Note: the PDK is modified. The flow below ran on ASAP7 with modified .lib files, in which the cells' delays, pin capacitances and power were randomly rescaled. The results are therefore not those of the original ASAP7. The other PDK files (.lef, .gds, wire RC) are unchanged.

[config.mk]
export PLATFORM = asap7
export DESIGN_NAME = uc_alu_mc_flat
export DESIGN_NICKNAME = d
export VERILOG_FILES = /design/src/rtl/uc_alu_mc_pkg.sv /design/src/rtl/uc_alu_mc_if.sv /design/src/rtl/uc_alu_mc_dec.sv /design/src/rtl/uc_alu_mc.sv /design/src/flat_wrapper.sv
export SDC_FILE = /design/constraint.sdc
export NUM_CORES = 1
export LEC_CHECK = 0
export ABC_AREA = 1
export BUFFER_PORTS_ARGS = -buffer_cell BUFx4_ASAP7_75t_R
export CORE_MARGIN = 2.5
export CORE_UTILIZATION = 35
export CORNER = WC
export CTS_CLUSTER_DIAMETER = 50
export CTS_CLUSTER_SIZE = 16
export DETAILED_ROUTE_END_ITERATION = 10
export MAX_ROUTING_LAYER = M5
export PLACE_DENSITY = 0.69
export RECOVER_POWER = 100
export SETUP_SLACK_MARGIN = 40.0
export SLEW_MARGIN = 15
export SYNTH_ARGS = -nofsm -noshare
export SYNTH_HDL_FRONTEND = slang
export SYNTH_HIERARCHICAL = 1
export SYNTH_MINIMUM_KEEP_SIZE = 0
export SYNTH_SLANG_ARGS = --single-unit
export WC_NLDM_LIB_FILES = /design/modified/asap7sc7p5t_AO_RVT_SS_nldm_211120.lib /design/modified/asap7sc7p5t_INVBUF_RVT_SS_nldm_220122.lib /design/modified/asap7sc7p5t_OA_RVT_SS_nldm_211120.lib /design/modified/asap7sc7p5t_SIMPLE_RVT_SS_nldm_211120.lib /design/modified/asap7sc7p5t_SEQ_RVT_SS_nldm_220123.lib
[constraint.sdc]
# times in ps, capacitances in fF
create_clock -name clk -period 760 [get_ports clk]
set_input_delay 76 -clock clk [delete_from_list [all_inputs] [get_ports clk]]
set_output_delay 76 -clock clk [all_outputs]
set_load 1 [all_outputs]
[src/rtl/uc_alu_mc_pkg.sv]
// Shared codes for the registered ALU control decoder: select codes, aluop
// classes, R-type funct values and the sequencer state encoding.
package alu_pkg;

  localparam logic [3:0] SEL_ADD = 4'b0000;
  localparam logic [3:0] SEL_SUB = 4'b0001;
  localparam logic [3:0] SEL_MUL = 4'b0010;
  localparam logic [3:0] SEL_DIV = 4'b0011;
  localparam logic [3:0] SEL_AND = 4'b0100;
  localparam logic [3:0] SEL_OR  = 4'b0101;
  localparam logic [3:0] SEL_XOR = 4'b0110;
  localparam logic [3:0] SEL_NOT = 4'b0111;
  localparam logic [3:0] SEL_SLT = 4'b1000;

  localparam logic [2:0] ALUOP_MEM  = 3'b000;
  localparam logic [2:0] ALUOP_BEQ  = 3'b001;
  localparam logic [2:0] ALUOP_R    = 3'b010;
  localparam logic [2:0] ALUOP_ANDI = 3'b011;
  localparam logic [2:0] ALUOP_ORI  = 3'b100;
  localparam logic [2:0] ALUOP_SLTI = 3'b101;

  localparam logic [5:0] F_ADD = 6'b100000;
  localparam logic [5:0] F_SUB = 6'b100001;
  localparam logic [5:0] F_MUL = 6'b100010;
  localparam logic [5:0] F_DIV = 6'b100011;
  localparam logic [5:0] F_AND = 6'b100100;
  localparam logic [5:0] F_OR  = 6'b100101;
  localparam logic [5:0] F_XOR = 6'b100110;
  localparam logic [5:0] F_NOT = 6'b100111;
  localparam logic [5:0] F_SLT = 6'b101000;

  typedef enum logic [1:0] {
    ST_IDLE = 2'b00,
    ST_EXEC = 2'b01,
    ST_HOLD = 2'b10
  } state_e;

endpackage

[src/rtl/uc_alu_mc_if.sv]
// Handshake bundle between main control (master) and the ALU control
// sequencer (slave); the select/status signals flow back to the master.
interface uc_alu_mc_if #(
  parameter int ALUOP_W = 3,
  parameter int FUNCT_W = 6,
  parameter int SEL_W   = 4
) ();

  logic               flush;
  logic               in_valid;
  logic               in_ready;
  logic [ALUOP_W-1:0] aluop;
  logic [FUNCT_W-1:0] funct;
  logic [SEL_W-1:0]   sel;
  logic               illegal;
  logic               alu_start;
  logic               stall;
  logic               out_valid;
  logic               out_ready;

  modport master (
    output flush, in_valid, aluop, funct, out_ready,
    input  in_ready, sel, illegal, alu_start, stall, out_valid
  );

  modport slave (
    input  flush, in_valid, aluop, funct, out_ready,
    output in_ready, sel, illegal, alu_start, stall, out_valid
  );

endinterface

[src/rtl/uc_alu_mc_dec.sv]
// Combinational aluop/funct decode into ALU select, illegal flag and the
// multi-cycle class (mul/div); zero latency, no state.
module uc_alu_mc_dec
  import alu_pkg::*;
#(
  parameter int ALUOP_W = 3,
  parameter int FUNCT_W = 6,
  parameter int SEL_W   = 4
) (
  input  logic [ALUOP_W-1:0] aluop,
  input  logic [FUNCT_W-1:0] funct,
  output logic [SEL_W-1:0]   sel,
  output logic               illegal,
  output logic               is_mul,
  output logic               is_div
);

  logic [SEL_W-1:0] r_sel;
  logic             r_illegal;

  always_comb begin
    r_sel     = SEL_W'(SEL_ADD);
    r_illegal = 1'b0;
    case (funct)
      FUNCT_W'(F_ADD): r_sel = SEL_W'(SEL_ADD);
      FUNCT_W'(F_SUB): r_sel = SEL_W'(SEL_SUB);
      FUNCT_W'(F_MUL): r_sel = SEL_W'(SEL_MUL);
      FUNCT_W'(F_DIV): r_sel = SEL_W'(SEL_DIV);
      FUNCT_W'(F_AND): r_sel = SEL_W'(SEL_AND);
      FUNCT_W'(F_OR):  r_sel = SEL_W'(SEL_OR);
      FUNCT_W'(F_XOR): r_sel = SEL_W'(SEL_XOR);
      FUNCT_W'(F_NOT): r_sel = SEL_W'(SEL_NOT);
      FUNCT_W'(F_SLT): r_sel = SEL_W'(SEL_SLT);
      default:         r_illegal = 1'b1;
    endcase
  end

  always_comb begin
    sel     = SEL_W'(SEL_ADD);
    illegal = 1'b0;
    is_mul  = 1'b0;
    is_div  = 1'b0;
    case (aluop)
      ALUOP_W'(ALUOP_MEM):  sel = SEL_W'(SEL_ADD);
      ALUOP_W'(ALUOP_BEQ):  sel = SEL_W'(SEL_SUB);
      ALUOP_W'(ALUOP_ANDI): sel = SEL_W'(SEL_AND);
      ALUOP_W'(ALUOP_ORI):  sel = SEL_W'(SEL_OR);
      ALUOP_W'(ALUOP_SLTI): sel = SEL_W'(SEL_SLT);
      ALUOP_W'(ALUOP_R): begin
        sel     = r_sel;
        illegal = r_illegal;
        is_mul  = (funct == FUNCT_W'(F_MUL));
        is_div  = (funct == FUNCT_W'(F_DIV));
      end
      default: illegal = 1'b1;
    endcase
  end

endmodule

[src/rtl/uc_alu_mc.sv]
// Registered ALU control sequencer: single-cycle ops reach HOLD one cycle after
// accept, mul/div after N+1; in_ready drops while executing or holding unread.
module uc_alu_mc
  import alu_pkg::*;
#(
  parameter int ALUOP_W    = 3,
  parameter int FUNCT_W    = 6,
  parameter int SEL_W      = 4,
  parameter int MUL_CYCLES = 4,
  parameter int DIV_CYCLES = 8,
  parameter int CNT_W      = 4
) (
  input  logic        clk,
  input  logic        rst_n,
  uc_alu_mc_if.slave  bus
);

  state_e           state_q, state_d;
  logic [CNT_W-1:0] cnt_q, cnt_d;
  logic [SEL_W-1:0] sel_q, sel_d;
  logic             illegal_q, illegal_d;
  logic             alu_start_q, alu_start_d;
  logic             stall_q, stall_d;
  logic             out_valid_q, out_valid_d;

  logic [SEL_W-1:0] dec_sel;
  logic             dec_illegal;
  logic             dec_is_mul;
  logic             dec_is_div;
  logic             in_ready;
  logic             accept;

  uc_alu_mc_dec #(
    .ALUOP_W (ALUOP_W),
    .FUNCT_W (FUNCT_W),
    .SEL_W   (SEL_W)
  ) u_dec (
    .aluop   (bus.aluop),
    .funct   (bus.funct),
    .sel     (dec_sel),
    .illegal (dec_illegal),
    .is_mul  (dec_is_mul),
    .is_div  (dec_is_div)
  );

  assign in_ready = (state_q == ST_IDLE) || ((state_q == ST_HOLD) && bus.out_ready);
  // flush wins over a same-cycle handshake: the op stays with upstream
  assign accept   = bus.in_valid && in_ready && !bus.flush;

  always_comb begin
    state_d     = state_q;
    cnt_d       = cnt_q;
    sel_d       = sel_q;
    illegal_d   = illegal_q;
    alu_start_d = 1'b0;
    if (bus.flush) begin
      state_d = ST_IDLE;
      cnt_d   = '0;
    end else begin
      case (state_q)
        ST_IDLE, ST_HOLD: begin
          if (accept) begin
            sel_d     = dec_sel;
            illegal_d = dec_illegal;
            if (dec_is_mul) begin
              state_d     = ST_EXEC;
              cnt_d       = CNT_W'(MUL_CYCLES - 1);
              alu_start_d = 1'b1;
            end else if (dec_is_div) begin
              state_d     = ST_EXEC;
              cnt_d       = CNT_W'(DIV_CYCLES - 1);
              alu_start_d = 1'b1;
            end else begin
              state_d = ST_HOLD;
              cnt_d   = '0;
            end
          end else if ((state_q == ST_HOLD) && bus.out_ready) begin
            state_d = ST_IDLE;
          end
        end
        ST_EXEC: begin
          if (cnt_q == '0) begin
            state_d = ST_HOLD;
          end else begin
            cnt_d = cnt_q - 1'b1;
          end
        end
        default: begin
          state_d = ST_IDLE;
          cnt_d   = '0;
        end
      endcase
    end
    stall_d     = (state_d == ST_EXEC);
    out_valid_d = (state_d == ST_HOLD);
  end

  always_ff @(posedge clk or negedge rst_n) begin
    if (!rst_n) begin
      state_q     <= ST_IDLE;
      cnt_q       <= '0;
      sel_q       <= '0;
      illegal_q   <= 1'b0;
      alu_start_q <= 1'b0;
      stall_q     <= 1'b0;
      out_valid_q <= 1'b0;
    end else begin
      state_q     <= state_d;
      cnt_q       <= cnt_d;
      sel_q       <= sel_d;
      illegal_q   <= illegal_d;
      alu_start_q <= alu_start_d;
      stall_q     <= stall_d;
      out_valid_q <= out_valid_d;
    end
  end

  assign bus.in_ready  = in_ready;
  assign bus.sel       = sel_q;
  assign bus.illegal   = illegal_q;
  assign bus.alu_start = alu_start_q;
  assign bus.stall     = stall_q;
  assign bus.out_valid = out_valid_q;

endmodule

[src/flat_wrapper.sv]
// flat-port wrapper written by rule: the top's interface ports become plain ports
module uc_alu_mc_flat import alu_pkg::*;
#(
  parameter int ALUOP_W    = 3,
  parameter int FUNCT_W    = 6,
  parameter int SEL_W      = 4,
  parameter int MUL_CYCLES = 4,
  parameter int DIV_CYCLES = 8,
  parameter int CNT_W      = 4
)
  (clk, rst_n, bus_flush, bus_in_valid, bus_aluop, bus_funct, bus_out_ready, bus_in_ready, bus_sel, bus_illegal, bus_alu_start, bus_stall, bus_out_valid);
  uc_alu_mc_if #(.ALUOP_W(ALUOP_W), .FUNCT_W(FUNCT_W), .SEL_W(SEL_W)) bus_i ();
  input  logic clk;
  input  logic rst_n;
  input wire logic [$bits(bus_i.flush)-1:0] bus_flush;
  input wire logic [$bits(bus_i.in_valid)-1:0] bus_in_valid;
  input wire logic [$bits(bus_i.aluop)-1:0] bus_aluop;
  input wire logic [$bits(bus_i.funct)-1:0] bus_funct;
  input wire logic [$bits(bus_i.out_ready)-1:0] bus_out_ready;
  output wire logic [$bits(bus_i.in_ready)-1:0] bus_in_ready;
  output wire logic [$bits(bus_i.sel)-1:0] bus_sel;
  output wire logic [$bits(bus_i.illegal)-1:0] bus_illegal;
  output wire logic [$bits(bus_i.alu_start)-1:0] bus_alu_start;
  output wire logic [$bits(bus_i.stall)-1:0] bus_stall;
  output wire logic [$bits(bus_i.out_valid)-1:0] bus_out_valid;
  assign bus_i.flush = bus_flush;
  assign bus_i.in_valid = bus_in_valid;
  assign bus_i.aluop = bus_aluop;
  assign bus_i.funct = bus_funct;
  assign bus_i.out_ready = bus_out_ready;
  assign bus_in_ready = bus_i.in_ready;
  assign bus_sel = bus_i.sel;
  assign bus_illegal = bus_i.illegal;
  assign bus_alu_start = bus_i.alu_start;
  assign bus_stall = bus_i.stall;
  assign bus_out_valid = bus_i.out_valid;
  uc_alu_mc #(.ALUOP_W(ALUOP_W), .FUNCT_W(FUNCT_W), .SEL_W(SEL_W), .MUL_CYCLES(MUL_CYCLES), .DIV_CYCLES(DIV_CYCLES), .CNT_W(CNT_W)) u_core (.clk(clk), .rst_n(rst_n), .bus(bus_i));
endmodule
[asap7_excerpts/config.mk]
# From asap7/config.mk (excerpt)
# The design's config.mk overrides what is set with ?=.
export DONT_USE_CELLS          = *x1p*_ASAP7* *xp*_ASAP7*
export DONT_USE_CELLS          += SDF* ICG*
export IO_PLACER_H             ?= M4
export IO_PLACER_V             ?= M5
export MIN_ROUTING_LAYER       ?= M2
export MIN_CLK_ROUTING_LAYER   ?= M4
export MAX_ROUTING_LAYER       ?= M7
[asap7_excerpts/tech.lef]
# From asap7/lef/asap7_tech_1x_201209.lef (excerpt)
LAYER M2
  TYPE ROUTING ;
  DIRECTION HORIZONTAL ;
  WIDTH 0.018 ;
  PITCH 0.045 0.036 ;
END M2
LAYER M3
  TYPE ROUTING ;
  DIRECTION VERTICAL ;
  PITCH 0.036 ;
  WIDTH 0.018 ;
END M3
LAYER M4
  TYPE ROUTING ;
  DIRECTION HORIZONTAL ;
  PITCH 0.048 ;
  WIDTH 0.024 ;
END M4
LAYER M5
  TYPE ROUTING ;
  DIRECTION VERTICAL ;
  PITCH 0.048 ;
  WIDTH 0.024 ;
END M5
LAYER M6
  TYPE ROUTING ;
  DIRECTION HORIZONTAL ;
  PITCH 0.064 ;
  WIDTH 0.032 ;
END M6
LAYER M7
  TYPE ROUTING ;
  DIRECTION VERTICAL ;
  PITCH 0.064 ;
  WIDTH 0.032 ;
  TYPE ROUTING ;
  DIRECTION VERTICAL ;
END M7
# From asap7/lef/asap7sc7p5t_28_R_1x_220121a.lef (excerpt)
SITE asap7sc7p5t
  CLASS CORE ;
  SIZE 0.054 BY 0.270 ;
END asap7sc7p5t
[asap7_excerpts/setRC.tcl]
# From asap7/setRC.tcl (excerpt)
# Resistance in kohm and capacitance in fF, per um of wire. Final timing uses extracted values instead.
set_layer_rc -layer M2 -resistance 4.62311E-02 -capacitance 1.84542E-01
set_layer_rc -layer M3 -resistance 3.63251E-02 -capacitance 1.53955E-01
set_layer_rc -layer M4 -resistance 2.03083E-02 -capacitance 1.89434E-01
set_layer_rc -layer M5 -resistance 1.93005E-02 -capacitance 1.71593E-01
set_layer_rc -layer M6 -resistance 1.18619E-02 -capacitance 1.76146E-01
set_layer_rc -layer M7 -resistance 1.25311E-02 -capacitance 1.47030E-01
set_wire_rc -signal -resistance 3.23151E-02 -capacitance 1.73323E-01
set_wire_rc -clock -resistance 5.13971E-02 -capacitance 1.44549E-01
[asap7_excerpts/modified/cells.lib]
/* modified .lib (not the original values) */
/* An excerpt, not the whole library; the values are the modified ones that the flow read. Cells:
   for some kinds of gate, the type with the most instances after synthesis of the first run. Some
   cells of the worst setup path after layout of the first run are included. Some of that path's
   arcs have their delay table, with only the index points near the path's slews and loads. The
   other tables are samples, cut to their first index points. Units and nominal conditions, the same
   in each file, are given once. Everything else is left out. */
/* /design/modified/asap7sc7p5t_INVBUF_RVT_SS_nldm_220122.lib (modified) */
library (asap7sc7p5t_INVBUF_RVT_SS_nldm_211120) {
  delay_model : table_lookup;
  capacitive_load_unit (1,ff);
  leakage_power_unit : "1pW";
  time_unit : "1ps";
  voltage_unit : "1V";
  input_threshold_pct_fall : 50;
  input_threshold_pct_rise : 50;
  nom_voltage : 0.63;
  output_threshold_pct_fall : 50;
  output_threshold_pct_rise : 50;
  slew_lower_threshold_pct_fall : 10;
  slew_lower_threshold_pct_rise : 10;
  slew_upper_threshold_pct_fall : 90;
  slew_upper_threshold_pct_rise : 90;
  lu_table_template (delay_template_7x7_x1) {
    variable_1 : input_net_transition;
    variable_2 : total_output_net_capacitance;
  }
  power_lut_template (power_template_7x7_x1) {
    variable_1 : input_transition_time;
    variable_2 : total_output_net_capacitance;
  }
  cell (BUFx4_ASAP7_75t_R) {
    area : 0.10206;
    pin (Y) {
      direction : output;
      function : "A";
      timing () {
        related_pin : "A";
        timing_sense : positive_unate;
        timing_type : combinational;
        cell_fall (delay_template_7x7_x1) {
          index_1 ("10, 20");
          index_2 ("2.88, 5.76");
          values ( \
            "46.3112, 52.5269", \
            "50.2303, 56.4573" \
          );
        }
      }
    }
    pin (A) {
      direction : input;
      capacitance : 0.383539;
      rise_capacitance : 0.383539;
      fall_capacitance : 0.382976;
    }
  }
  cell (BUFx6f_ASAP7_75t_R) {
    area : 0.1458;
    leakage_power () {
      value : 8712.87;
    }
    pin (Y) {
      direction : output;
      function : "A";
    }
    pin (A) {
      direction : input;
      capacitance : 0.83943;
      rise_capacitance : 0.83943;
      fall_capacitance : 0.838515;
    }
  }
  cell (INVx1_ASAP7_75t_R) {
    area : 0.04374;
    leakage_power () {
      value : 1279.96;
    }
    pin (Y) {
      direction : output;
      function : "!A";
      timing () {
        related_pin : "A";
        timing_sense : negative_unate;
        timing_type : combinational;
        cell_fall (delay_template_7x7_x1) {
          index_1 ("40, 80");
          index_2 ("0.72, 1.44, 2.88, 5.76");
          values ( \
            "16.8851, 22.1215, 30.0087, 43.1202", \
            "22.7711, 30.3196, 41.3861, 57.6634" \
          );
        }
      }
      internal_power () {
        related_pin : "A";
        rise_power (power_template_7x7_x1) {
          index_1 ("5, 10");
          index_2 ("0.72, 1.44, 2.88");
          values ( \
            "0.0728676, 0.0739925, 0.0747921", \
            "0.0707846, 0.0723879, 0.0733306" \
          );
        }
      }
    }
    pin (A) {
      direction : input;
      capacitance : 0.387773;
      rise_capacitance : 0.387773;
      fall_capacitance : 0.387335;
    }
  }
}
/* /design/modified/asap7sc7p5t_OA_RVT_SS_nldm_211120.lib (modified) */
library (asap7sc7p5t_OA_RVT_SS_nldm_211120) {
  lu_table_template (delay_template_7x7_x1) {
    variable_1 : input_net_transition;
    variable_2 : total_output_net_capacitance;
  }
  power_lut_template (power_template_7x7_x1) {
    variable_1 : input_transition_time;
    variable_2 : total_output_net_capacitance;
  }
  cell (OAI21x1_ASAP7_75t_R) {
    area : 0.11664;
    leakage_power () {
      value : 2138.32;
    }
    pin (Y) {
      direction : output;
      function : "(!A1 * !A2) + (!B)";
      timing () {
        related_pin : "A1";
        timing_sense : negative_unate;
        timing_type : combinational;
        cell_rise (delay_template_7x7_x1) {
          index_1 ("5, 10");
          index_2 ("0.72, 1.44");
          values ( \
            "14.0543, 18.4031", \
            "15.3663, 19.6945" \
          );
        }
      }
      internal_power () {
        related_pin : "B";
        when : "(!A1 * A2)";
        rise_power (power_template_7x7_x1) {
          index_1 ("5, 10");
          index_2 ("0.72, 1.44");
          values ( \
            "0.283741, 0.287291", \
            "0.278698, 0.28224" \
          );
        }
      }
    }
    pin (A1) {
      direction : input;
      capacitance : 1.01796;
      rise_capacitance : 1.01796;
      fall_capacitance : 1.0083;
    }
    pin (A2) {
      direction : input;
      capacitance : 0.865623;
      rise_capacitance : 0.865623;
      fall_capacitance : 0.863774;
    }
    pin (B) {
      direction : input;
      capacitance : 1.15588;
      rise_capacitance : 1.15497;
      fall_capacitance : 1.15588;
    }
  }
}
/* /design/modified/asap7sc7p5t_SIMPLE_RVT_SS_nldm_211120.lib (modified) */
library (asap7sc7p5t_SIMPLE_RVT_SS_nldm_211120) {
  lu_table_template (delay_template_7x7_x1) {
    variable_1 : input_net_transition;
    variable_2 : total_output_net_capacitance;
  }
  cell (AND3x1_ASAP7_75t_R) {
    area : 0.08748;
    leakage_power () {
      value : 3075.91;
    }
    pin (Y) {
      direction : output;
      function : "(A * B * C)";
      timing () {
        related_pin : "A";
        timing_sense : positive_unate;
        timing_type : combinational;
        cell_rise (delay_template_7x7_x1) {
          index_1 ("5, 10");
          index_2 ("0.72, 1.44, 2.88");
          values ( \
            "30.4212, 35.9553, 45.5561", \
            "31.5695, 37.071, 46.6992" \
          );
        }
      }
    }
    pin (A) {
      direction : input;
      capacitance : 0.460881;
      rise_capacitance : 0.459519;
      fall_capacitance : 0.460881;
    }
    pin (B) {
      direction : input;
      capacitance : 0.429352;
      rise_capacitance : 0.429352;
      fall_capacitance : 0.421667;
    }
    pin (C) {
      direction : input;
      capacitance : 0.428688;
      rise_capacitance : 0.428688;
      fall_capacitance : 0.419518;
    }
  }
  cell (NAND2x1_ASAP7_75t_R) {
    area : 0.08748;
    leakage_power () {
      value : 1091.29;
    }
    pin (Y) {
      direction : output;
      function : "(!A) + (!B)";
      timing () {
        related_pin : "B";
        timing_sense : negative_unate;
        timing_type : combinational;
        cell_rise (delay_template_7x7_x1) {
          index_1 ("40, 80");
          index_2 ("0.72, 1.44");
          values ( \
            "36.7377, 46.7264", \
            "48.9292, 62.5064" \
          );
        }
      }
    }
    pin (A) {
      direction : input;
      capacitance : 0.693674;
      rise_capacitance : 0.693674;
      fall_capacitance : 0.669315;
    }
    pin (B) {
      direction : input;
      capacitance : 0.693333;
      rise_capacitance : 0.693264;
      fall_capacitance : 0.693333;
    }
  }
  cell (NOR2x1_ASAP7_75t_R) {
    area : 0.08748;
    leakage_power () {
      value : 1609.51;
    }
    pin (Y) {
      direction : output;
      function : "(!A * !B)";
      timing () {
        related_pin : "A";
        timing_sense : negative_unate;
        timing_type : combinational;
        cell_rise (delay_template_7x7_x1) {
          index_1 ("20, 40, 80, 160");
          index_2 ("0.72, 1.44, 2.88");
          values ( \
            "27.4193, 34.4515, 48.2976", \
            "33.2206, 41.5837, 56.1308", \
            "40.0157, 50.6277, 68.0335", \
            "46.9094, 61.0879, 83.96" \
          );
        }
      }
    }
    pin (A) {
      direction : input;
      capacitance : 0.78037;
      rise_capacitance : 0.757866;
      fall_capacitance : 0.78037;
    }
    pin (B) {
      direction : input;
      capacitance : 0.793193;
      rise_capacitance : 0.793193;
      fall_capacitance : 0.791763;
    }
  }
  cell (TIEHIx1_ASAP7_75t_R) {
    area : 0.04374;
    leakage_power () {
      value : 1.2978;
    }
    pin (H) {
      direction : output;
      function : "1";
    }
  }
  cell (XOR2x2_ASAP7_75t_R) {
    area : 0.16038;
    leakage_power () {
      value : 6188.08;
    }
    pin (Y) {
      direction : output;
      function : "(A * !B) + (!A * B)";
      timing () {
        related_pin : "A";
        timing_sense : positive_unate;
        timing_type : combinational;
        when : "!B";
        cell_rise (delay_template_7x7_x1) {
          index_1 ("5, 10, 20");
          index_2 ("1.44, 2.88, 5.76");
          values ( \
            "43.4114, 51.4354, 65.2605", \
            "45.3256, 53.3324, 67.1478", \
            "48.6231, 56.6296, 70.4228" \
          );
        }
      }
    }
    pin (A) {
      direction : input;
      capacitance : 0.643914;
      rise_capacitance : 0.595465;
      fall_capacitance : 0.643914;
    }
    pin (B) {
      direction : input;
      capacitance : 0.684879;
      rise_capacitance : 0.684879;
      fall_capacitance : 0.678796;
    }
  }
}
/* /design/modified/asap7sc7p5t_SEQ_RVT_SS_nldm_220123.lib (modified) */
library (asap7sc7p5t_SEQ_RVT_SS_nldm_220123) {
  lu_table_template (delay_template_7x7) {
    variable_1 : input_net_transition;
    variable_2 : total_output_net_capacitance;
  }
  power_lut_template (passive_power_template_7x1) {
    variable_1 : input_transition_time;
  }
  cell (DFFASRHQNx1_ASAP7_75t_R) {
    area : 0.37908;
    leakage_power () {
      value : 4324.74;
    }
    pin (QN) {
      direction : output;
      function : "IQN";
      timing () {
        related_pin : "CLK";
        timing_sense : non_unate;
        timing_type : rising_edge;
        cell_fall (delay_template_7x7) {
          index_1 ("10, 20, 40");
          index_2 ("1.44, 2.88");
          values ( \
            "97.0447, 112.095", \
            "100.943, 115.999", \
            "108.262, 123.328" \
          );
        }
      }
    }
    pin (CLK) {
      direction : input;
      capacitance : 0.334166;
      rise_capacitance : 0.334166;
      fall_capacitance : 0.333715;
      internal_power () {
        when : "(!D * !RESETN * !SETN * !QN)";
        rise_power (passive_power_template_7x1) {
          index_1 ("5, 10");
          values ( \
            "0.176182, 0.174878" \
          );
        }
      }
    }
    pin (D) {
      direction : input;
      capacitance : 0.406414;
      rise_capacitance : 0.406414;
      fall_capacitance : 0.401704;
    }
    pin (RESETN) {
      direction : input;
      capacitance : 0.542099;
      rise_capacitance : 0.542099;
      fall_capacitance : 0.539821;
    }
    pin (SETN) {
      direction : input;
      capacitance : 0.790336;
      rise_capacitance : 0.790336;
      fall_capacitance : 0.789943;
    }
    ff (IQN,IQNN) {
      clear : "!SETN";
      clocked_on : "CLK";
      next_state : "!D";
      preset : "!RESETN";
    }
  }
}
Results with the modified .lib:
# Word level (Yosys, flattened, before mapping)

Cells that the tools add are included.

Register bits: 14
Bits in latches: 0
Memory bits (writable): 0
Memory bits (read-only): 0
Input port bits: 14
Output and inout port bits: 9
Word-level logic and storage cells: 66
Memories kept: 0

Add/sub/neg operators: 1
Multiply operators: 0
Divide/modulo/power cells: 0
Order comparisons: 0
Equality and inequality tests: 20
Shift operators: 0
Multiplexer cells: 24
Bitwise gates (word level): 1
Reductions and logical operators: 13

Operators by type and width:

| cell                  | count |
|---|---|
| $eq A6 B6 Y1 const B  | 9 |
| $pmux W4 S8           | 1 |
| $pmux W4 S5           | 1 |
| $mux W4               | 4 |
| $mux W2               | 6 |
| $reduce_or A9 Y1      | 1 |
| $mux W1               | 8 |
| $pmux W4 S2           | 1 |
| $eq A3 B2 Y1 const B  | 2 |
| $eq A3 B3 Y1 const B  | 2 |
| $reduce_or A5 Y1      | 1 |
| $eq A2 B1 Y1 const B  | 2 |
| $eq A2 B2 Y1 const B  | 2 |
| $logic_not A4 Y1      | 1 |
| $pmux W2 S2           | 1 |
| $sub A4 B1 Y4 const B | 1 |
| $eq A3 B1 Y1 const B  | 1 |
| $logic_and A1 B1 Y1   | 3 |
| $logic_not A3 Y1      | 1 |
| $mux W3               | 1 |
| $ne A3 B2 Y1 const B  | 1 |
| $ne A3 B3 Y1 const B  | 1 |
| $reduce_and A3 Y1     | 1 |
| $logic_not A2 Y1      | 1 |
| 6 further kinds       | 6 |

# Depth between registers and ports, before layout

Gate-level depths: netlist of the first run.

Depth after elaboration: 9
Gate-level depth with buffers: 10
Gate-level depth less buffers: 9

# Cells and area by module

Netlist of the first run, hierarchy kept.

By module, submodules not included:

| module        | instances | cells each | area an instance (um^2) | seq. area each (um^2) |
|---|---|---|---|---|
| uc_alu_mc     | 1         | 89         | 10.906                  | 4.549 |
| uc_alu_mc_dec | 1         | 40         | 3.528                   | 0.000 |

# Least setup slack after synthesis of the first run

OpenSTA, ideal clock, no wires.

Path type: input port to flip-flop
From: input bus_aluop[2]
To: register u_core.cnt_q[0]
Library setup time: 39.2 ps
Arrival: 327.5 ps
Required time: 720.8 ps
Setup slack: 393.3 ps
Cell stages on the path: 10
Path buffers: 1
Path through: BUFx6f > INVx2 > AND3x4 > AND3x2 > INVx1 > NAND2x1 > NAND2x1 > OAI21x1 > INVx1 > OAI21x1

Word-level cells in the longest chain between the ends: 7
Elaborated cells on any way between the ends: 8
Those cells by class: 1 x eq/ne; 7 x mux

Ends and longest elaborated chain:

| item                   | RTL line            | source |
|---|---|---|
| start: declaration     | flat_wrapper.sv:17  | `input wire logic [$bits(bus_i.aluop)-1:0] bus_aluop;` |
| $eq A3 B2 Y1           | uc_alu_mc_dec.sv:43 | `case (aluop)` |
| $mux W1                | uc_alu_mc_dec.sv:43 |  |
| net u_core.dec_is_div  | uc_alu_mc.sv:29     | `logic dec_is_div;` |
| $mux W3                | uc_alu_mc.sv:69     | `end else if (dec_is_div) begin` |
| $mux W4                | uc_alu_mc.sv:65     | `if (dec_is_mul) begin` |
| $mux W4                | uc_alu_mc.sv:62     | `if (accept) begin` |
| $pmux W4 S2            | uc_alu_mc.sv:60     | `case (state_q)` |
| $mux W4                | uc_alu_mc.sv:56     | `if (bus.flush) begin` |
| end signal: assignment | uc_alu_mc.sv:109    | `cnt_q <= cnt_d;` |
| end: declaration       | uc_alu_mc.sv:19     | `logic [CNT_W-1:0] cnt_q, cnt_d;` |

The timed path passes the listed nets, and every way through them passes these cells. The select of a mux whose other input is x is not followed.
A chain may end at the register's enable or synchronous reset.

# Cells and area after synthesis of the first run, for the excerpt's cell types

Cells by type:

| cell type       | count | area of all instances (um^2) |
|---|---|---|
| INVx1           | 35    | 1.531 |
| OAI21x1         | 29    | 3.383 |
| DFFASRHQNx1     | 12    | 4.549 |
| AND3x1          | 12    | 1.050 |
| NAND2x1         | 6     | 0.525 |
| NOR2x1          | 4     | 0.350 |
| BUFx6f          | 2     | 0.292 |
| XOR2x2          | 1     | 0.160 |
| TIEHIx1         | 1     | 0.044 |
| other types (7) | 27    | 2.552 |
| all cells       | 129   | 14.434 |

# Worst setup path after layout of the first run, arc by arc

Extracted parasitics: loads include the wires, and delays are computed at the effective capacitance, not at the whole load.

Path type: flip-flop to output port
Launch clock arrival: 60.3 ps

Arcs:

| cell type   | pins    | edges      | input wire delay (ps) | input slew (ps) | load (fF) | arc delay (ps) |
|---|---|---|---|---|---|---|
| DFFASRHQNx1 | CLK->QN | rise->fall | 0.0                   | 27.4            | 2.38      | 113.4 |
| NOR2x1      | A->Y    | fall->rise | 0.4                   | 59.0            | 2.48      | 57.3 |
| INVx1       | A->Y    | rise->fall | 0.1                   | 72.2            | 4.25      | 46.4 |
| NAND2x1     | B->Y    | fall->rise | 0.2                   | 55.8            | 0.46      | 37.4 |
| INVx1       | A->Y    | rise->fall | 0.0                   | 46.5            | 0.41      | 15.4 |
| BUFx4       | A->Y    | fall->fall | 0.0                   | 15.1            | 1.24      | 44.7 |

Arrival: 375.9 ps
Required time: 684.0 ps
Setup slack: 308.1 ps

Results with the modified .lib:
==> results of run 1 <==
power groups by stage:
stage | sequential (mW) | clock, mW | combinational, mW
after floorplan | 0.00921 | 0 | 0.00545
after global placement | 0.00929 | 0 | 0.00919
after detailed placement | 0.00932 | 0 | 0.00929
after CTS | 0.00912 | 0.00672 | 0.00929
after global routing | 0.00914 | 0.00720 | 0.00967
final | 0.00907 | 0.00658 | 0.00899
layer usage:
metal | vias up | wire length, µm | track usage [%]
M3 | 50 | 125 | 5.23
M2 | 545 | 96 | 5.11
M4 | 13 | 27 | 1.05
M7 | - | 0 | -
M1 | 451 | - | -
M6 | 0 | 0 | -
M5 | 0 | 13 | 1.53
cells by family (layout without fill, tap and decap cells):
family          Yosys count  count (layout)  synth area share (%)
xor+xnor                  1               1                  1.11
other cells               1              12                 0.303
flops                    12              12                  31.5
compound gates           29              29                  23.4
buf+inv                  45              68                  16.1
simple gates             41              41                  27.6
final timing paths:
| path | cells after the start | startpoint | slack, ps | endpoint |
|---|---|---|---|---|
| max | 5 | u_core/bus.out_valid$_DFF_PN0_ | 308 | bus_in_ready |
| min | 1 | rst_n | 11 | u_core/cnt_q[2]$_DFFE_PN0P_ |
| max reg2reg | 5 | u_core/bus.out_valid$_DFF_PN0_ | 440 | u_core/bus.stall$_DFF_PN0_ |
| min reg2reg | 1 | u_core/bus.sel[1]$_DFFE_PN0P_ | 81 | u_core/bus.sel[1]$_DFFE_PN0P_ |
| max in group asynchronous | 1 | rst_n | 724 | u_core/bus.sel[0]$_DFFE_PN0P_ |
| min in group clk | 4 | bus_in_valid | 81 | u_core/bus.out_valid$_DFF_PN0_ |
layout by cell type, fill, tap and decap left out, drive strengths merged:
cell type  count
TIEHI         12
AND4           4
INV           43
DFFASRHQN     12
AND2           9
XOR2           1
NAND2          6
BUF           25
AND3          17
OAI21         29
NOR2           5
synth_stat cells:
library cell  number
XOR2x2             1
NOR2x2             1
AND4x1             4
NOR2x1             4
BUFx6f             2
AND3x2             3
AND3x1            12
AND3x4             2
INVx1             35
NAND2x1            6
INVx2              6
OAI21x1           29
DFFASRHQNx1       12
TIEHIx1            1
INVx3              2
AND2x2             9
flip-flops by register name (all words and copies together) (netlist names):
name,cells
u_core/cnt_q,4
u_core/bus.out_valid,1
u_core/bus.stall,1
u_core/bus.sel,4
u_core/bus.alu_start,1
u_core/bus.illegal,1
stage by stage:
step                      hold slack [ps]  power, mW
after floorplan                      46.1     0.0147
after global placement               82.1     0.0185
after detailed placement             83.3     0.0186
after CTS                            14.1     0.0251
after global routing                 9.90     0.0260
final                                11.4     0.0247
cell type report:
type                       count  area, µm²
sequential                    12       4.55
multi-input combinational     71       7.46
fill                         232       21.3
inverter                      43       1.95
tie                           12      0.525
clock buffer                   3      0.219
tap                           46       1.34
timing repair buffer          22       2.22
==> results.py, run 1 <==
metrics = {
    "drt": {
        "drc_errors": 0,
        "postRouteAntennaNets": 0,
        "vias_per_cell": 5.07,
        "drt-total-wl_um": 263,
        "routedWlPerCell_um": 1.26,
        "drtIter0Drc": 8,
        "dr.pass1.iters": 2,
        "vias": 1059,
    },
    "clocking": {
        "cts-root-buf": "BUFx2",
        "cts-resized-gates": 0,
        "cts_tree": "built",
        "htreeDepth": 1,
        "cts-hold-fix-buffers": 0,
        "cts_buffers": 3,
        "clkLatencyLatePin_ps": 62,
        "cts_buffer_depth": 2,
        "clkTransAtPathRegs_ps": 30,
        "clock_sinks": 12,
        "post-cts-setup-buffers": 0,
    },
    "sta": {
        "relSlewSlack_pct": 77.0,
        "finClkSkew_ps": 4.51,
        "rsz0062_at_grt": "no",
        "hold_viol_final": 0,
        "fin_crit_ps": 452,
        "finalWorstSetupSlack_ps": 308,
        "tightest_slew_ps": 73.6,
        "slew_violations": 0,
        "finalSetupViolations": 0,
        "fmax_ghz": 2.21,
        "min_period_over_period_pct": 59.5,
        "fin_tns_setup_ps": 0,
    },
    "power_and_ir_drop": {
        "p_seq_share_pct": 36.8,
        "switchingPower_mw": 0.00801,
        "irDropWorstVdd_uv": 415,
        "p_sw_share_pct": 32.5,
        "p_comb_share_pct": 36.5,
        "intPower_mw": 0.0163,
        "power_leakage_nw": 329,
        "power.share.clock_pct": 26.7,
        "powerDensity_mw_per_mm2": 1350,
    },
    "floorplan": {
        "die_h_um": 11.4,
        "core_um2": 39.6,
        "die_x_um": 11.4,
        "dieArea_um2": 130,
        "fp-row-count": 23,
        "initial_core_util_pct": 36.5,
        "ioPinCount": 23,
    },
    "cells_and_area": {
        "postLayoutCellArea_um2": 18.3,
        "diodes": 0,
        "nets": 179,
        "final_util_pct": 46.2,
        "fin_cells": 209,
        "post_route_cells_drive_above_1_share_pct": 27.0,
        "synthToLayoutAreaGrowth_pct": 26.6,
    },
    "yosys": {
        "ys_seq_elements": 12,
        "ys_warn_count": 34,
        "synth.distinct_cells": 16,
        "ys_top_cells_by_area": "DFFASRHQNx1, OAI21x1, INVx1",
        "avgSynthCellArea_um2": 0.112,
        "yosysSeqAreaShare_pct": 31.5,
        "netlist_area_um2": 14.4,
        "yosysTopAreaCell": "DFFASRHQNx1",
        "syn_inst": 129,
        "yosys.area.top_type_share_pct": 31.5,
    },
    "critical_path": {
        "cp_max_fo": 8,
        "cpPeakStageDelay_ps": 113,
        "crit_buf_inv": 3,
        "end_kind": "primary output",
        "crit_chain": "NOR2x1, INVx1, NAND2x1, INVx1, BUFx4",
        "cpMostUsedCell": "INVx1",
        "cp_top_family": "flip-flops",
        "critical_path_required_ps": 684,
        "startpoint_type": "flop",
        "arrival_ps": 376,
        "path_class": "reg2out",
        "cpMaxStageDelayCell": "DFFASRHQNx1",
    },
    "grt": {
        "grt_pass1_vias": 1059,
        "grt_pass1_wl_um": 456,
        "gr-total-overflow": 0,
        "grt_usage_pct": 3.44,
        "grt_max_degree": 13,
    },
    "placement": {
        "dpl.cell_count": 206,
        "hpwl_um": 252,
        "dp_slack_ps": 342,
        "gp_congestion": 0.488,
        "port_buffers": 22,
        "placed_area_um2": 18.2,
    },
    "hold_path": {
        "min_path_type": "in2async",
    },
    "run_status": {
        "status": "finished, final reports clean",
    },
    "run": {
        "maxCapViolCount": 0,
    },
}
No activity file was read; power rests on OpenSTA's default activity.
==> run 2: changes to the inputs <==
==> constraint.sdc (replaced) <==
# times in ps, capacitances in fF
create_clock -name clk -period 420 [get_ports clk]
set_input_delay 42 -clock clk [delete_from_list [all_inputs] [get_ports clk]]
set_output_delay 42 -clock clk [all_outputs]
set_load 1 [all_outputs]
Results with the modified .lib:
==> results.py, run 2 (synthesis results as in run 1) <==
metrics = {
    "critical_path": {
        "cp_max_fo": 3,
        "startpoint_type": "flop",
        "r2r-start": "u_core/bus.stall$_DFF_PN0_",
        "critPathCapture": "bus_in_ready",
        "path_class": "reg2out",
        "arrival_ps": 315,
        "critical_path_required_ps": 378,
        "worst-r2r-setup-slack_ps": 81,
        "startpoint": "u_core/bus.out_valid$_DFF_PN0_",
        "worstReg2RegEnd": "u_core/cnt_q[3]$_DFFE_PN0P_",
        "rr_worst_depth": 6,
        "end_kind": "primary output",
    },
    "power_and_ir_drop": {
        "p_comb_share_pct": 36.8,
        "power_leakage_nw": 335,
        "switchingPower_mw": 0.0149,
        "p_sw_share_pct": 33.0,
        "irDropWorstVdd_uv": 771,
        "p_seq_share_pct": 36.3,
        "intPower_mw": 0.0299,
        "powerDensity_mw_per_mm2": 2440,
        "power.share.clock_pct": 26.9,
    },
    "floorplan": {
        "fp-row-count": 23,
        "initial_core_util_pct": 36.5,
        "ioPinCount": 23,
        "dieArea_um2": 130,
        "die_h_um": 11.4,
        "die_x_um": 11.4,
        "core_um2": 39.6,
    },
    "sta": {
        "slew_violations": 0,
        "fin_crit_ps": 357,
        "finClkSkew_ps": 4.72,
        "tightest_slew_ps": 93.3,
        "fin_tns_setup_ps": 0,
        "hold_viol_final": 0,
        "rsz0062_at_grt": "no",
        "min_period_over_period_pct": 84.9,
        "fmax_ghz": 2.80,
        "finalSetupViolations": 0,
        "relSlewSlack_pct": 70.8,
    },
    "hold_path": {
        "min_path_type": "in2async",
    },
    "grt": {
        "use_m4_pct": 1.38,
        "grt_max_degree": 13,
        "busiest_layer": "M3",
        "grt_usage_pct": 3.52,
        "grt_pass1_wl_um": 466,
        "grt_pass1_vias": 1066,
        "gr-total-overflow": 0,
        "grt.m2_usage_pct": 5.11,
        "m3_usage_pct": 5.12,
    },
    "drt": {
        "routedWlPerCell_um": 1.26,
        "postRouteAntennaNets": 0,
        "drc_errors": 0,
        "drtIter0Drc": 1,
        "vias_per_cell": 4.92,
        "drt-total-wl_um": 268,
        "dr.pass1.iters": 2,
        "vias": 1042,
    },
    "clocking": {
        "cts_buffer_depth": 2,
        "clock_sinks": 12,
        "cts-root-buf": "BUFx2",
        "clkLatencyLatePin_ps": 62,
        "clkTransAtPathRegs_ps": 31,
        "htreeDepth": 1,
        "cts_tree": "built",
        "cts_buffers": 3,
    },
    "placement": {
        "hpwl_um": 251,
        "port_buffers": 22,
        "gp_congestion": 0.488,
        "placed_area_um2": 18.2,
    },
    "cells_and_area": {
        "diodes": 0,
        "synthToLayoutAreaGrowth_pct": 28.3,
        "layout_common_cells": "INVx1, OAI21x1, BUFx4",
        "fillerInstances": 236,
        "post_route_cells_drive_above_1_share_pct": 28.9,
        "postLayoutCellArea_um2": 18.5,
        "nets": 182,
        "layout_commonest_cell": "INVx1",
    },
    "run_status": {
        "status": "finished, final reports clean",
    },
    "run": {
        "maxCapViolCount": 0,
    },
}
==> run 2: cell count changes in the layout (fill, tap and decap cells not counted), sizes merged <==
cell	change
BUF	+3
==> run 2: worst min-delay path by stage <==
stage	slack (ps)	to	startpoint	depth (start not counted)
after floorplan	12	u_core/bus.alu_start$_DFF_PN0_	rst_n	0
after global placement	51	u_core/cnt_q[3]$_DFFE_PN0P_	rst_n	1
after detailed placement	51	u_core/cnt_q[2]$_DFFE_PN0P_	rst_n	1
after CTS	6	u_core/cnt_q[2]$_DFFE_PN0P_	rst_n	2
after global routing	2	u_core/bus.out_valid$_DFF_PN0_	rst_n	2
final	3	u_core/cnt_q[2]$_DFFE_PN0P_	rst_n	2
==> run 2: what timing repair did <==
item | CTS | global route
gates resized for setup | 0 | 2
endpoints found under the hold margin | 12 | 0
hold buffers | 1 | 0
endpoints found under the setup margin | 1 | 1
pin swaps | 1 | 1
setup buffers | 2 | 0
==> run 2: power by group through the flow <==
stage | Combinational (mW) | Sequential (mW) | Clock, mW
after global placement | 0.0164 | 0.0168 | 0
after global routing | 0.0178 | 0.0165 | 0.0133
after detailed placement | 0.0166 | 0.0168 | 0
final | 0.0166 | 0.0164 | 0.0121
after CTS | 0.0172 | 0.0165 | 0.0123
after floorplan | 0.00966 | 0.0166 | 0
==> run 2: worst max-delay path, cell delays in order (launching register included) <==
cell and delay (ps):
DFFASRHQNx1 117, NOR2x2 36, INVx1 25, NAND2x2 26, INVx1 16, BUFx2 34
==> run 2: layout make-up <==
type,count,area (µm²),share of cell area [%]
Multi-Input combinational cell,71,7.46,40.3
Tie cell,12,0.525,2.83
Sequential cell,12,4.55,24.6
Clock buffer,3,0.219,1.18
Tap cell,46,1.34,7.24
Timing Repair Buffer,25,2.48,13.4
Inverter,43,1.94,10.5
==> run 2: metrics by stage <==
step                      power, mW  setup slack, ps  util, %  hold WS (ps)  cells
after floorplan              0.0263             87.3        -          12.1    140
after global placement       0.0332             46.2     46.0          50.5    206
after detailed placement     0.0334             37.5     46.0          50.6    206
after CTS                    0.0460             48.0     47.5          6.46    212
after global routing         0.0476             42.4     46.8          1.74    212
final                        0.0452             63.5     46.8          2.62    212
==> run 2: layer usage <==
layer  wire [µm]  vias up  part of all wire (%)
M3           122       42                    46
M1             -      457                     -
M7             0        -                     0
M6             0        0                     0
M4            32       13                    12
M5            16        0                   6.0
M2            97      530                    36
==> run 3: changes to the inputs <==
--- a/config.mk
+++ b/config.mk
@@ -5,7 +5,7 @@
 export SDC_FILE = /design/constraint.sdc
 export NUM_CORES = 1
 export LEC_CHECK = 0
-export ABC_AREA = 1
+export ABC_AREA = 0
 export BUFFER_PORTS_ARGS = -buffer_cell BUFx4_ASAP7_75t_R
 export CORE_MARGIN = 2.5
 export CORE_UTILIZATION = 35
@@ -14,7 +14,7 @@
 export CTS_CLUSTER_SIZE = 16
 export DETAILED_ROUTE_END_ITERATION = 10
 export MAX_ROUTING_LAYER = M5
-export PLACE_DENSITY = 0.69
+export PLACE_DENSITY = 0.71
 export RECOVER_POWER = 100
 export SETUP_SLACK_MARGIN = 40.0
 export SLEW_MARGIN = 15
==> constraint.sdc (replaced) <==
# times in ps, capacitances in fF
create_clock -name clk -period 300 [get_ports clk]
set_input_delay 30 -clock clk [delete_from_list [all_inputs] [get_ports clk]]
set_output_delay 30 -clock clk [all_outputs]
set_load 1 [all_outputs]
Results with the modified .lib:
==> results.py, run 3 <==
metrics = {
    "run_status": {
        "status": "finished with violations",
        "violations": "setup timing",
    },
    "cells_and_area": {
        "layout_commonest_cell": "BUFx6f",
        "diodes": 0,
        "synthToLayoutAreaGrowth_pct": 65.4,
        "nets": 175,
        "fin_cells": 202,
        "final_util_pct": 62.4,
        "multi_input_area_um2": 7.61,
        "layout_common_cells": "BUFx6f, INVx1, BUFx4",
        "postLayoutCellArea_um2": 21.0,
        "fillerInstances": 172,
        "post_route_cells_drive_above_1_share_pct": 54.4,
        "final-seq-area_um2": 4.55,
    },
    "sta": {
        "min_period_over_period_pct": 119,
        "hold_viol_final": 0,
        "tightest_slew_ps": 79.8,
        "rsz0062_at_grt": "yes",
        "slew_violations": 0,
        "hold_slack_ps": 20.2,
        "finClkSkew_ps": 4.85,
        "fmax_ghz": 2.79,
        "fin_tns_setup_ps": -456,
        "fin_crit_ps": 358,
        "relSlewSlack_pct": 75.1,
        "finalWorstSetupSlack_ps": -58.4,
        "finalSetupViolations": 14,
    },
    "drt": {
        "dr.pass1.iters": 2,
        "postRouteAntennaNets": 0,
        "vias": 1142,
        "routedWlPerCell_um": 1.62,
        "wl_m3_um": 170,
        "drc_errors": 0,
        "vias_per_cell": 5.65,
        "wl_m2_um": 112,
        "drtIter0Drc": 20,
        "wl_m4_um": 18,
        "drt-total-wl_um": 327,
    },
    "placement": {
        "placed_area_um2": 18.9,
        "port_buffers": 22,
        "dp_slack_ps": -75.5,
        "gp_congestion": 0.512,
        "dpl.cell_count": 186,
        "hpwl_um": 256,
    },
    "grt": {
        "grt_pass1_vias": 1126,
        "grt_pass1_wl_um": 514,
        "gr-total-overflow": 0,
        "grt_usage_pct": 4.14,
        "grt_max_degree": 13,
    },
    "critical_path": {
        "startpoint_type": "flop",
        "startpoint": "u_core/bus.out_valid$_DFF_PN0_",
        "critical_path_required_ps": 270,
        "cp_max_fo": 2,
        "r2r-start": "u_core/bus.out_valid$_DFF_PN0_",
        "crit_buf_inv": 3,
        "cp_num_cells": 5,
        "path_class": "reg2out",
        "cpMostUsedCell": "BUFx6f",
        "rr_worst_depth": 6,
        "cpPeakStageDelay_ps": 112,
        "crit_chain": "BUFx6f, NOR2x2, BUFx6f, NOR2x2, BUFx6f",
        "end_kind": "primary output",
        "cp_top_family": "flip-flops",
        "arrival_ps": 328,
        "cpMaxStageDelayCell": "DFFASRHQNx1",
    },
    "floorplan": {
        "fp-row-count": 21,
        "dieArea_um2": 122,
        "die_h_um": 11.0,
        "initial_core_util_pct": 37.7,
        "ioPinCount": 23,
        "die_x_um": 11.0,
        "core_um2": 33.7,
    },
    "yosys": {
        "yosys.area.top_type_share_pct": 35.8,
        "netlist_area_um2": 12.7,
        "synth.distinct_cells": 30,
        "syn_inst": 104,
        "yosysTopAreaCell": "DFFASRHQNx1",
        "synth_common_cells": "INVx1, DFFASRHQNx1, AND3x1",
        "ys_seq_elements": 12,
        "async_flop_share_pct": 100,
        "ys_warn_count": 34,
        "yosysMostFrequentCell": "INVx1",
        "dominantRegCellSynth": "DFFASRHQNx1",
        "yosysSeqAreaShare_pct": 35.8,
        "avgSynthCellArea_um2": 0.122,
        "ys_top_cells_by_area": "DFFASRHQNx1, INVx1, AND3x1",
    },
    "clocking": {
        "clock_sinks": 12,
        "htreeDepth": 1,
        "clkTransAtPathRegs_ps": 40,
        "cts_tree": "built",
        "cts_buffers": 3,
        "cts-root-buf": "BUFx2",
        "cts_buffer_depth": 2,
        "clkLatencyLatePin_ps": 66,
    },
    "power_and_ir_drop": {
        "switchingPower_mw": 0.0288,
        "power_leakage_nw": 433,
        "power.share.clock_pct": 26.9,
        "irDropWorstVdd_uv": 1560,
        "powerDensity_mw_per_mm2": 4330,
        "intPower_mw": 0.0619,
        "p_comb_share_pct": 45.9,
        "p_seq_share_pct": 27.2,
        "p_sw_share_pct": 31.6,
        "power.total_mw": 0.0911,
    },
    "hold_path": {
        "min_path_type": "in2async",
    },
    "run": {
        "maxCapViolCount": 0,
    },
}
-- run 3: worst paths after layout --
check	endpoint	slack (ps)
max reg2reg	u_core/cnt_q[0]$_DFFE_PN0P_	-57
min	u_core/bus.alu_start$_DFF_PN0_	20
max in group asynchronous	u_core/cnt_q[1]$_DFFE_PN0P_	251
max	bus_in_ready	-58
min in group clk	u_core/bus.out_valid$_DFF_PN0_	41
min reg2reg	u_core/cnt_q[3]$_DFFE_PN0P_	92
-- run 3: cells by family (layout without fill, tap and decap cells) --
logic type             after synthesis  count (layout)  synth area share (%)
and+or+nand+nor                     37              38                  27.2
buffers and inverters               28              72                  13.5
AOI/OAI and AO/OA                   26              26                  23.2
DFF                                 12              12                  35.8
other                                1              12                 0.344
-- run 3: area by class of cell --
cell class                      count  area share (%)
Timing Repair Buffer               46            26.2
Sequential cell                    12            21.6
Clock buffer                        4            1.60
Multi-Input combinational cell     64            36.2
Tie cell                           12            2.50
Inverter                           22            6.03
Tap cell                           42            5.83
-- run 3: worst register-to-register path, stage delays in order (launching register included) --
cell	delay, ps
DFFASRHQNx1	112
BUFx6f	43
BUFx6f	32
OAI21x1	24
AND3x4	48
AO21x1	39
OA22x2	30
-- run 3: what timing repair did --
item                       4_1_cts  5_1_grt
hold buffers                     2        0
gates resized for setup         18        4
pin swaps                        9        2
setup endpoints to repair       20       19
cloned                           0        1
hold endpoints to repair        12        0
setup buffers                    7        2
-- run 3: power by group through the flow --
stage	logic, mW	registers (mW)	clock network (mW)
2_1_floorplan	0.0202	0.0257	0
3_3_place_gp	0.0340	0.0259	0
3_5_place_dp	0.0346	0.0259	0
4_1_cts	0.0413	0.0248	0.0248
5_1_grt	0.0437	0.0250	0.0258
6_report	0.0418	0.0248	0.0245
-- run 3: routing by layer --
layer	global-route usage, %	up-vias	share of wire (%)
M7	-	-	0
M6	-	0	0
M5	1.57	0	7.6
M4	1.11	17	5.5
M3	6.46	59	52
M2	6.31	618	34
M1	-	448	-
